[src/rtl/eeprom_ctrl.sv]
// Byte read/write controller for an AT28C64-style parallel EEPROM.
// Writes complete by DATA-polling I/O7, giving up after POLL_MAX polls.
module eeprom_ctrl #(
  parameter int unsigned RD_WAIT  = 2,
  parameter int unsigned WE_PULSE = 3,
  parameter int unsigned POLL_MAX = 4
) (
  input  logic        clk,
  input  logic        rst_n,
  input  logic        req_valid,
  output logic        req_ready,
  input  logic        req_we,
  input  logic [12:0] req_addr,
  input  logic [7:0]  req_wdata,
  output logic        rsp_valid,
  output logic [7:0]  rsp_rdata,
  output logic        rsp_err,
  output logic [12:0] rom_a,
  output logic        rom_ce_n,
  output logic        rom_oe_n,
  output logic        rom_we_n,
  output logic [7:0]  rom_io_out,
  output logic        rom_io_oe,
  input  logic [7:0]  rom_io_in
);

  localparam int unsigned CNT_MAX = (RD_WAIT > WE_PULSE) ? RD_WAIT : WE_PULSE;
  localparam int unsigned CW      = $clog2(CNT_MAX + 1);
  localparam int unsigned PW      = $clog2(POLL_MAX + 1);

  typedef enum logic [2:0] {
    S_IDLE,
    S_RD,
    S_WR_SETUP,
    S_WR_PULSE,
    S_WR_HOLD,
    S_POLL,
    S_POLL_GAP,
    S_RESP
  } state_t;

  state_t        state;
  logic [CW-1:0] cnt;
  logic [PW-1:0] poll_cnt;

  // Strobes are registered and forced inactive asynchronously on reset,
  // so an aborted write pulse ends immediately. rom_io_out[7] doubles as
  // the DATA-poll reference bit.
  always_ff @(posedge clk or negedge rst_n) begin
    if (!rst_n) begin
      state      <= S_IDLE;
      cnt        <= '0;
      poll_cnt   <= '0;
      req_ready  <= 1'b1;
      rsp_valid  <= 1'b0;
      rsp_rdata  <= '0;
      rsp_err    <= 1'b0;
      rom_a      <= '0;
      rom_ce_n   <= 1'b1;
      rom_oe_n   <= 1'b1;
      rom_we_n   <= 1'b1;
      rom_io_out <= '0;
      rom_io_oe  <= 1'b0;
    end else begin
      rsp_valid <= 1'b0;
      case (state)
        S_IDLE: begin
          if (req_valid && req_ready) begin
            rom_a      <= req_addr;
            rom_io_out <= req_wdata;
            cnt        <= '0;
            req_ready  <= 1'b0;
            rom_ce_n   <= 1'b0;
            if (req_we) begin
              rom_io_oe <= 1'b1;
              state     <= S_WR_SETUP;
            end else begin
              rom_oe_n <= 1'b0;
              state    <= S_RD;
            end
          end
        end
        S_RD: begin
          if (cnt == CW'(RD_WAIT - 1)) begin
            rsp_rdata <= rom_io_in;
            rsp_err   <= 1'b0;
            rsp_valid <= 1'b1;
            rom_ce_n  <= 1'b1;
            rom_oe_n  <= 1'b1;
            state     <= S_RESP;
          end else begin
            cnt <= cnt + CW'(1);
          end
        end
        S_WR_SETUP: begin
          rom_we_n <= 1'b0;
          cnt      <= '0;
          state    <= S_WR_PULSE;
        end
        S_WR_PULSE: begin
          if (cnt == CW'(WE_PULSE - 1)) begin
            rom_we_n <= 1'b1;
            state    <= S_WR_HOLD;
          end else begin
            cnt <= cnt + CW'(1);
          end
        end
        S_WR_HOLD: begin
          // Release the bus in the same edge that opens the read strobe.
          rom_io_oe <= 1'b0;
          rom_oe_n  <= 1'b0;
          cnt       <= '0;
          state     <= S_POLL;
        end
        S_POLL: begin
          if (cnt == CW'(RD_WAIT - 1)) begin
            rom_ce_n <= 1'b1;
            rom_oe_n <= 1'b1;
            if (rom_io_in[7] == rom_io_out[7]) begin
              rsp_err   <= 1'b0;
              rsp_valid <= 1'b1;
              state     <= S_RESP;
            end else if (poll_cnt == PW'(POLL_MAX - 1)) begin
              rsp_err   <= 1'b1;
              rsp_valid <= 1'b1;
              state     <= S_RESP;
            end else begin
              state <= S_POLL_GAP;
            end
          end else begin
            cnt <= cnt + CW'(1);
          end
        end
        S_POLL_GAP: begin
          poll_cnt <= poll_cnt + PW'(1);
          rom_ce_n <= 1'b0;
          rom_oe_n <= 1'b0;
          cnt      <= '0;
          state    <= S_POLL;
        end
        S_RESP: begin
          poll_cnt  <= '0;
          req_ready <= 1'b1;
          state     <= S_IDLE;
        end
        default: state <= S_IDLE;
      endcase
    end
  end

endmodule

[config.mk]
export PLATFORM = asap7
export DESIGN_NAME = eeprom_ctrl
export DESIGN_NICKNAME = d
export VERILOG_FILES = /design/src/rtl/eeprom_ctrl.sv
export SDC_FILE = /design/constraint.sdc
export NUM_CORES = 1
export LEC_CHECK = 0
export ABC_CLOCK_PERIOD_IN_PS = 316
export BUFFER_PORTS_ARGS = -buffer_cell BUFx2_ASAP7_75t_R
export CAP_MARGIN = 0
export CORE_MARGIN = 1
export CORE_UTILIZATION = 53
export CORNER = TC
export CTS_CLUSTER_DIAMETER = 30
export DETAILED_ROUTE_END_ITERATION = 8
export PLACE_DENSITY = 0.81
export SLEW_MARGIN = 20
export SYNTH_ARGS = -nofsm -noshare
export SYNTH_HDL_FRONTEND = slang
export SYNTH_SLANG_ARGS = --single-unit
[constraint.sdc]
# times in ps, capacitances in fF
create_clock -name clk -period 316 [get_ports clk]
set_input_delay 31.6 -clock clk [delete_from_list [all_inputs] [get_ports clk]]
set_output_delay 31.6 -clock clk [all_outputs]
set_load 0.5 [all_outputs]
# Word level (Yosys, flattened, before mapping)

Cells that the tools add are included.

Register bits after elaboration: 44
Bits in latches: 0
RAM bits: 0
ROM bits: 0
Output and inout port bits: 36
Word-level logic and storage cells: 94
Memories kept: 0

Add/sub/neg operators: 2
Multipliers: 0
Div/mod/pow operators: 0
Magnitude comparators: 0
Eq/ne operators: 21
Shift operators: 0
Muxes and demuxes: 35
Bitwise gates (word level): 0
Reduce and logical (&&, ||, !) cells: 23

Operators by type and width:

| cell                                           | count |
|---|---|
| case mux 3 bit (7 select lines)                | 1 |
| 2-to-1 mux 1 bit                               | 17 |
| inequality test 2 bit (second input constant)  | 8 |
| AND reduction 4 bit                            | 4 |
| == test 3 bit (second input constant)          | 4 |
| 2-to-1 mux 3 bit                               | 4 |
| case mux 1 bit (2 select lines)                | 5 |
| nonzero test 2 bit                             | 5 |
| == test 3 x 2 -> 1 bit (second input constant) | 3 |
| 2-to-1 mux 2 bit                               | 4 |
| case mux 2 bit (4 select lines)                | 1 |
| AND reduction 2 bit                            | 4 |
| case mux 1 bit (3 select lines)                | 2 |
| case mux 3 bit (2 select lines)                | 1 |
| AND reduction 3 bit                            | 2 |
| nonzero test 3 bit                             | 2 |
| nonzero test 4 bit                             | 1 |
| OR reduction 2 bit                             | 2 |
| adder 3 x 1 -> 3 bit (second input constant)   | 1 |
| == test 3 x 1 -> 1 bit (second input constant) | 1 |
| logical NOT 3 bit                              | 1 |
| inequality test 3 bit (second input constant)  | 1 |
| OR reduction 3 bit                             | 1 |
| adder 2 x 1 -> 2 bit (second input constant)   | 1 |
| other kinds (5)                                | 5 |

# Longest topological paths before layout

Gate-level depths: netlist of run 1.

Depth in word-level cells: 5
Depth in mapped cells: 6
Depth with buffers taken out: 4

# Worst setup path after synthesis of run 1

OpenSTA, ideal clock, no wires.

Kind: register to register
Start point: register state[1]
End point: register rsp_rdata[7]
Arrival: 211.8 ps
Data required time: 297.2 ps
Path slack: 85.4 ps
Cell stages (with the launch flop): 6
Path buffers: 1
Cell sequence: DFFASRHQNx1 > INVx1 > OR5x1 > BUFx3 > NAND2x1 > OA21x2

Cells in the longest elaborated chain, start to end: 2

RTL lines:

| what                          | line | RTL |
|---|---|---|
| start, declared               | 42   | `state_t state;` |
| start signal, assigned        | 51   | `state <= S_IDLE;` |
| start signal, assigned        | 76   | `state <= S_WR_SETUP;` |
| start signal, assigned        | 79   | `state <= S_RD;` |
| == test 3 x 1 -> 1 bit        | 66   | `case (state)` |
| AND reduction 2 bit (no line) | n/a  |  |
| end signal, assigned          | 85   | `rsp_rdata <= rom_io_in;` |
| end, declared                 | 16   | `output logic [7:0] rsp_rdata,` |

No other way between the ends.
A chain may end at the register's enable or synchronous reset.

# Worst setup path in the final report of run 1

Start point: register state[0]
End point: register rom_a[4]

Cells in the longest elaborated chain, start to end: 2

RTL lines:

| what                          | line | RTL |
|---|---|---|
| logical NOT 3 bit             | 66   |  |
| AND reduction 2 bit (no line) | n/a  |  |
| end signal, assigned          | 69   | `rom_a <= req_addr;` |
| end, declared                 | 18   | `output logic [12:0] rom_a,` |

No other way between the ends.

==> results of run 1 <==
==> cell usage after synthesis <==
| library cell | instances | area (µm²) |
|---|---|---|
| AND3x1 | 11 | 0.9623 |
| OR4x1 | 5 | 0.5103 |
| AO21x1 | 19 | 1.662 |
| OA211x2 | 3 | 0.3499 |
| AO22x1 | 1 | 0.1312 |
| OAI22x1 | 1 | 0.1458 |
| AO21x2 | 19 | 1.939 |
| XOR2x2 | 1 | 0.1604 |
| AO221x1 | 1 | 0.1458 |
| OA22x2 | 2 | 0.2916 |
| OR2x2 | 2 | 0.1750 |
| BUFx2 | 5 | 0.3645 |
| NOR2x1 | 24 | 2.100 |
| TIEHIx1 | 1 | 0.04374 |
| BUFx3 | 5 | 0.4374 |
| BUFx6f | 1 | 0.1458 |
| AND4x1 | 4 | 0.4082 |
| AND5x1 | 1 | 0.1166 |
| INVx1 | 46 | 2.012 |
| OR3x1 | 1 | 0.08748 |
| DFFASRHQNx1 | 44 | 16.68 |
| BUFx12f | 2 | 0.5249 |
| NAND2x1 | 2 | 0.1750 |
| INVx2 | 2 | 0.1166 |
| AO32x1 | 1 | 0.1166 |
| OAI21x1 | 8 | 0.9331 |
| OR5x1 | 1 | 0.1166 |
| AND2x2 | 2 | 0.1750 |
| OA21x2 | 8 | 0.8165 |
==> power breakdown <==
part	switching, W	leakage (nW)	internal [W]
logic	0.0000111	27.1	0.0000103
registers	0	7.85	0.000117
clock network	0.0000493	0.716	0.0000325
==> worst max-delay path: stages, from the launching register on <==
cell,delay (ps)
DFFASRHQNx1,94
AND3x1,42
AND3x1,30
BUFx6f,36
NOR2x1,20
AO21x2,28
==> worst max path at each step <==
stage / startpoint / to / slack, ps / cells after the start
3_5_place_dp: state[2]$_DFFE_PN0P_ / poll_cnt[2]$_DFFE_PN0P_ / 57 / 5
4_1_cts: state[2]$_DFFE_PN0P_ / poll_cnt[2]$_DFFE_PN0P_ / 53 / 5
2_1_floorplan: state[1]$_DFFE_PN0P_ / rsp_rdata[7]$_DFFE_PN0P_ / 85 / 5
5_1_grt: state[0]$_DFFE_PN0P_ / rom_a[4]$_DFFE_PN0P_ / 42 / 5
3_3_place_gp: state[2]$_DFFE_PN0P_ / poll_cnt[2]$_DFFE_PN0P_ / 61 / 5
6_report: state[0]$_DFFE_PN0P_ / rom_a[4]$_DFFE_PN0P_ / 51 / 5
==> cell type report <==
class	instances	area share
tie cells	44	0.04604
repair buffers	98	0.1740
well taps	56	0.03907
inverters	48	0.05092
clock buffers	7	0.01535
multi-input cells	117	0.2755
flip-flops and latches	44	0.3990
==> kinds of logic after synthesis <==
| kind of cell | Yosys count |
|---|---|
| AOI/OAI and AO/OA | 63 |
| buffers and inverters | 61 |
| and+or+nand+nor | 53 |
| DFF | 44 |
| xor gates and xnor gates | 1 |
| other | 1 |
==> sequential cells by signal, summed over array words and instances (netlist names) <==
signal / flops
cnt: 2
poll_cnt: 3
req_ready: 1
rom_a: 13
rom_ce_n: 1
rom_io_oe: 1
rom_io_out: 8
rom_oe_n: 1
rom_we_n: 1
rsp_err: 1
rsp_rdata: 8
rsp_valid: 1
state: 3
==> through the flow <==
step                hold slack, ps  power (W)  setup slack, ps  instance area [µm²]
global placement             56.45  0.0001372            60.59                39.34
floorplan                    4.932  0.0001264            85.43                33.72
finish                       3.724  0.0002200            50.57                41.80
detailed placement           56.72  0.0001372            57.21                39.34
CTS                         0.9026  0.0002206            53.04                41.66
global route                0.4564  0.0002263            42.13                41.80
==> metal layers <==
layer  up-vias  GRT usage  routed length [µm]
M6           0          0                   0
M2        1221     0.1850                 234
M3         172     0.1534                 285
M4          37    0.02784                  59
M7           -          0                   0
M5           0    0.03342                  35
M1         941          -                   -
==> repair_timing <==
item	4_1_cts	5_1_grt
endpoints found under the hold margin	48	2
setup endpoints to repair	0	0
hold buffers	23	2
==> impl_results.md, run 1 <==
* Status: finished clean
* Yosys cell types at 29
* Compound-cell area share of the yosys netlist at 0.2051
* Hpwl dp at 443.6 µm
* Largest family of logic cells by synthesized area: compound AO/OA/AOI/OAI gates
* Worst R2R End: rom_a[4]$_DFFE_PN0P_
* First-pass GRT wire length at 1022 µm
* # DRC at 0
* Resized cells post-CTS at 0
* DRT Pass-1 Iters at 3
* Rows at 28
* Vias per Instance at 5.727
* Layout area overhead at 31.27%
* Post-Syn Instances at 223
* Htree depth at 2
* Synthesis Warnings at 1
* Nets at 391
* Sequential share of the synthesized area at 0.5238
* Final setup TNS at 0 ps
* Worst slew pin tran at 142.6 ps
* Total CTS buffers at 5
* Grt ovf at 0
* Mapped Area at 31.84 µm²
* Final setup viols at 0
* Storage cell area at 16.68 µm²
* Worst skew pair latency at 54 ps
* Share of layout cells above drive strength 1 at 0.4022
* Reg clk slew, reported paths at 37 ps
* Crit path launch type: register
* Setup slack, reg-to-reg at 51 ps
* Commonest non-fill, non-tap cells in the layout: BUFx2, INVx1, DFFASRHQNx1, TIEHIx1, NOR2x1
* Slew headroom at 0.5543
* DR vias at 2371
* LEAKAGE at 35.69 nW
* R2R Path Start: state[0]$_DFFE_PN0P_
* Die Y at 9.751 µm
* Post-route antenna net violation count at 0
* Vias in the first global route at 2279
* Max Buffers Root-to-Sink at 2
* Non-Filler Instances at 414
* Tcrit/Tclk final at 0.8400
* First DRT Iteration DRCs at 45
* Placer Congestion at 0.5075
* Worst path required time at 368 ps
* R2R cell count at 5
* Worst-path maximum fanout at 42
* Slew Limit Fails at 0
* TritonCTS sink count at 44
* Fmax achieved at 3768 MHz
* # Max-Cap Violations at 0
* Avg Cell Area, Syn at 0.1428 µm²
* PD cells at 5264 nW/µm²
* Hold_sp: rom_io_in[4]
* Final Routed Wirelength at 615 µm
* Die area at 95.08 µm²
* GRT Total Usage at 0.08126
* End of the worst hold path: rsp_rdata[4]$_DFFE_PN0P_
* Adder-Cell Fraction of Synth Area at 0
* Clock root buffer: BUFx2
* Hold depth at 3
* Crit end category: register
* Simple logic cell fraction of the synthesized area at 0.1516
* Post-route core utilization at 0.7160
* Post-CTS setup buffer count at 0
* # fillers at 306
* I/O pin count at 69
* Routed wire per std cell at 1.486 µm
* VDD IR max at 1.485 mV
* Chip width at 9.751 µm
* Pin count of the biggest net entering global routing at 43
* Fin crit period at 265.4 ps
* Multi-input gate area at 11.52 µm²
* Unrepaired setup endpoints after global routing: false
* Core area at 58.38 µm²
* CTS tree: done
* # diodes at 0
* IO buf count at 68
* Skew final at 5.603 ps
* Crit Path Class: register to register
* Most common cell after layout, fill and taps aside: BUFx2
* Post-Place Cells at 382
* Initial Utilization at 0.5455
* Hold Crit Class: primary input to register
* Register bit total from synthesis at 44
* Final hold vios at 0
* Xor/xnor cell area share of the yosys netlist at 0.005037
* Data arrival time of the worst path at 318 ps
Power figures use the tool's default switching activity.
==> run 2, diff against run 1 <==
ABC_AREA = 1   (was default)
ABC_CLOCK_PERIOD_IN_PS = 270   (was 316)
CORE_UTILIZATION = 54   (was 53)
PLACE_DENSITY = 0.82   (was 0.81)
clock period = 270 ps   (was 316 ps; I/O delays follow)
==> run 2 against run 1 <==
  * Cell count rose by 9.9%
  * Sequential cell count stayed put
  * Clock skew fell by 0.86 ps
  * Clock power is 18% higher
  * Sequential power rose to 3.3 times the previous value
  * Total power grew to 4.9 times the previous value
  * Register-to-register slack worse by 32 ps
  * Global-route usage rose by 0.78 points
  * Critical path type unchanged
  * Largest cell class unchanged
  * Largest power group is now combinational cells
==> impl_results.md, run 2 <==
* Fmax achieved at 3979 MHz (+5.6%)
* Slowest stage delay, CP at 80 ps (-15 ps)
* Placement Cell Area at 42.84 µm² (+8.9%)
* Routed wire per std cell at 1.499 µm (+0.90%)
* Async S/R FF share, synth at 1.000 (unchanged)
* # Max-Cap Violations at 0 (unchanged)
* Post-route antenna net violation count at 0 (unchanged)
* Hold Crit Class: primary input to register
* Placer Congestion at 0.5105 (+0.59%)
* DRT Pass-1 Iters at 3 (unchanged)
* Register bit total from synthesis at 44 (unchanged)
* Clock root buffer: BUFx2
* Worst slew pin tran at 62.89 ps (-79.72 ps)
* Non-Filler Instances at 455 (+9.9%)
* Pre-CTS WS at 31.66 ps (-25.56 ps)
* Hold-fix buffers, CTS at 33 (+43%)
* Hold_sp: req_addr[9]
* Hpwl dp at 503.7 µm (+14%)
* Yosys cell types at 31 (+6.9%)
* Grt ovf at 0 (unchanged)
* Most flops, register: rom_a
* VDD IR max at 5.118 mV (+240%)
* Skew final at 4.745 ps (-0.8576 ps)
* Final setup TNS at 0 ps (unchanged)
* Fin worst setup slack at 18.68 ps (-31.90 ps)
* Initial Utilization at 0.5545 (+0.009071)
* Top-area cell type share of the netlist area at 0.4839 (-0.03988)
* Vias per Instance at 5.646 (-1.4%)
* CTS tree: done
* PD cells at 23650 nW/µm² (+350%)
* Leading area contributor after synthesis: DFFASRHQNx1
* TritonCTS sink count at 44 (unchanged)
* DRT M2 WL at 228 µm (-2.6%)
* GRT Total Usage at 0.08902 (+0.007756)
* Final setup viols at 0 (unchanged)
* # diodes at 0 (unchanged)
* Synthesis Warnings at 1 (unchanged)
* DR WL M3 at 344 µm (+21%)
* Compound-cell area share of the yosys netlist at 0.1823 (-0.02281)
* Tcrit/Tclk final at 0.9308 (+0.09087)
* Final hold vios at 0 (unchanged)
* Final Routed Wirelength at 682 µm (+11%)
* Resized cells post-CTS at 0 (unchanged)
* Post-CTS setup buffer count at 0 (unchanged)
* Synth cell count leaders: INVx1, DFFASRHQNx1, NOR2x1
* Worst skew pair latency at 54 ps (about the same)
* Commonest non-fill, non-tap cells in the layout: BUFx2, INVx1, DFFASRHQNx1, TIEHIx1, NOR2x1
* IO buf count at 68 (unchanged)
* Reg clk slew, reported paths at 40 ps (+3 ps)
* Slowest cell on the critical path: DFFASRHQNx1
* Largest cells by area after synthesis: DFFASRHQNx1, NOR2x1, INVx1
* Dominant cell by count in the synthesized netlist: INVx1
* Mapped Area at 34.47 µm² (+8.2%)
* Crit Path Class: register to register
* Design Area, Final at 45.97 µm² (+10%)
* Share of layout cells above drive strength 1 at 0.3804 (-0.02188)
* Pin count of the biggest net entering global routing at 25 (-42%)
* # DRC at 0 (unchanged)
* Simple logic cell fraction of the synthesized area at 0.2217 (+0.07010)
* Min Hold Slack at 2.355 ps (-1.369 ps)
* Layout area overhead at 33.38%
* Core area at 62.15 µm² (+6.5%)
* I/O pin count at 69 (unchanged)
* Adder-Cell Fraction of Synth Area at 0 (unchanged)
* Htree depth at 2 (unchanged)
* Unrepaired setup endpoints after global routing: false
* R2R Path Start: state[0]$_DFFE_PN0P_
* Post-Syn Instances at 244 (+9.4%)
* Crit path launch: state[0]$_DFFE_PN0P_
* Worst path cell trace: BUFx3 > NAND3x2 > NOR2x2 > BUFx6f > NOR2x1 > AO21x2
* Nets at 430 (+10%)
* Sequential share of the synthesized area at 0.4839 (-0.03988)
* Worst-path maximum fanout at 24 (-43%)
* Avg Cell Area, Syn at 0.1413 µm² (-1.1%)
* Data arrival time of the worst path at 290 ps (-28 ps)
* Number of flip-flops in the largest register at 13 (unchanged)
* Crit path launch type: register
* Largest family of logic cells by synthesized area: simple AND/OR/NAND/NOR gates
* Slew headroom at 0.8035 (+0.2491)
* # fillers at 309 (+0.98%)
* Rows at 29 (+3.6%)
* Chip width at 9.989 µm (+2.4%)
* First-pass GRT wire length at 1138 µm (+11%)
* Status: finished clean
* Die Y at 9.989 µm (+2.4%)
* Most common cell after layout, fill and taps aside: BUFx2
* Xor/xnor cell area share of the yosys netlist at 0.009306 (+0.004270)
* Routed wl M4 at 70 µm (+19%)
* Crit end category: register
* Slew Limit Fails at 0 (unchanged)
* Top flop regs: rom_a (13), rom_io_out (8), rsp_rdata (8)
* Vias in the first global route at 2567 (+13%)
* Fin crit period at 251.3 ps (-14.10 ps)
* Total CTS buffers at 5 (unchanged)
* Post-Place Cells at 414 (+8.4%)
* Worst path required time at 308 ps (-60 ps)
* Die area at 99.78 µm² (+4.9%)
* First DRT Iteration DRCs at 48 (+6.7%)
* DR vias at 2569 (+8.4%)
* Top_reg_cell synth: DFFASRHQNx1
* LEAKAGE at 29.55 nW (-17%)
* Max Buffers Root-to-Sink at 2 (unchanged)
[run 2: final timing paths]
path | end | slack [ps] | cells past startpoint
worst max-delay path | rom_io_out[7]$_DFFE_PN0P_ | 19 | 6
min in group asynchronous | rom_oe_n$_DFFE_PN1P_ | 17 | 4
worst max register to register | rom_io_out[7]$_DFFE_PN0P_ | 19 | 6
worst min register to register | rsp_err$_DFFE_PN0P_ | 56 | 1
max in group asynchronous | rom_io_out[7]$_DFFE_PN0P_ | 188 | 5
worst min-delay path | rom_a[9]$_DFFE_PN0P_ | 2 | 3
[run 2: area by class of cell]
| cell class | count | area (µm²) | area share |
|---|---|---|---|
| repair buffers | 112 | 8.486 | 0.1846 |
| multi-input cells | 139 | 14.24 | 0.3099 |
| inverters | 51 | 2.289 | 0.04979 |
| flip-flops and latches | 44 | 16.68 | 0.3628 |
| clock inverters | 1 | 0.08748 | 0.001903 |
| clock buffers | 6 | 0.5686 | 0.01237 |
| well taps | 58 | 1.691 | 0.03679 |
| tie cells | 44 | 1.925 | 0.04186 |
[run 2: logic make-up after synthesis]
group                     Yosys count
xor gates and xnor gates            2
and+or+nand+nor                    78
other                               1
DFF                                44
buffers and inverters              60
AOI/OAI and AO/OA                  59
[run 2: metal layers]
metal,GRT usage,up-vias,share of wire
M1,-,1015,-
M2,0.1845,1353,0.33
M3,0.1892,153,0.50
M4,0.02794,48,0.10
M5,0.03213,0,0.057
M6,0,0,0
M7,0,-,0
[run 2: stage by stage]
step                total power, W    util
floorplan                0.0008518       -
global placement         0.0009781  0.6892
detailed placement       0.0009874  0.6892
CTS                       0.001089  0.7384
global route              0.001132  0.7396
finish                    0.001087  0.7396
[run 2: critical path, delay by kind of cell, from the launching register on]
kind,cells,cell delay (ps)
AOI/OAI and AO/OA,1,18
buffers and inverters,2,69
DFF,1,80
and+or+nand+nor,3,61
[run 2: power by group]
| group | internal (W) | switching (W) |
|---|---|---|
| Combinational | 0.000287 | 0.000315 |
| Sequential | 0.000326 | 0.0000629 |
| Clock | 0.0000363 | 0.0000602 |
| Total | 0.000649 | 0.000438 |
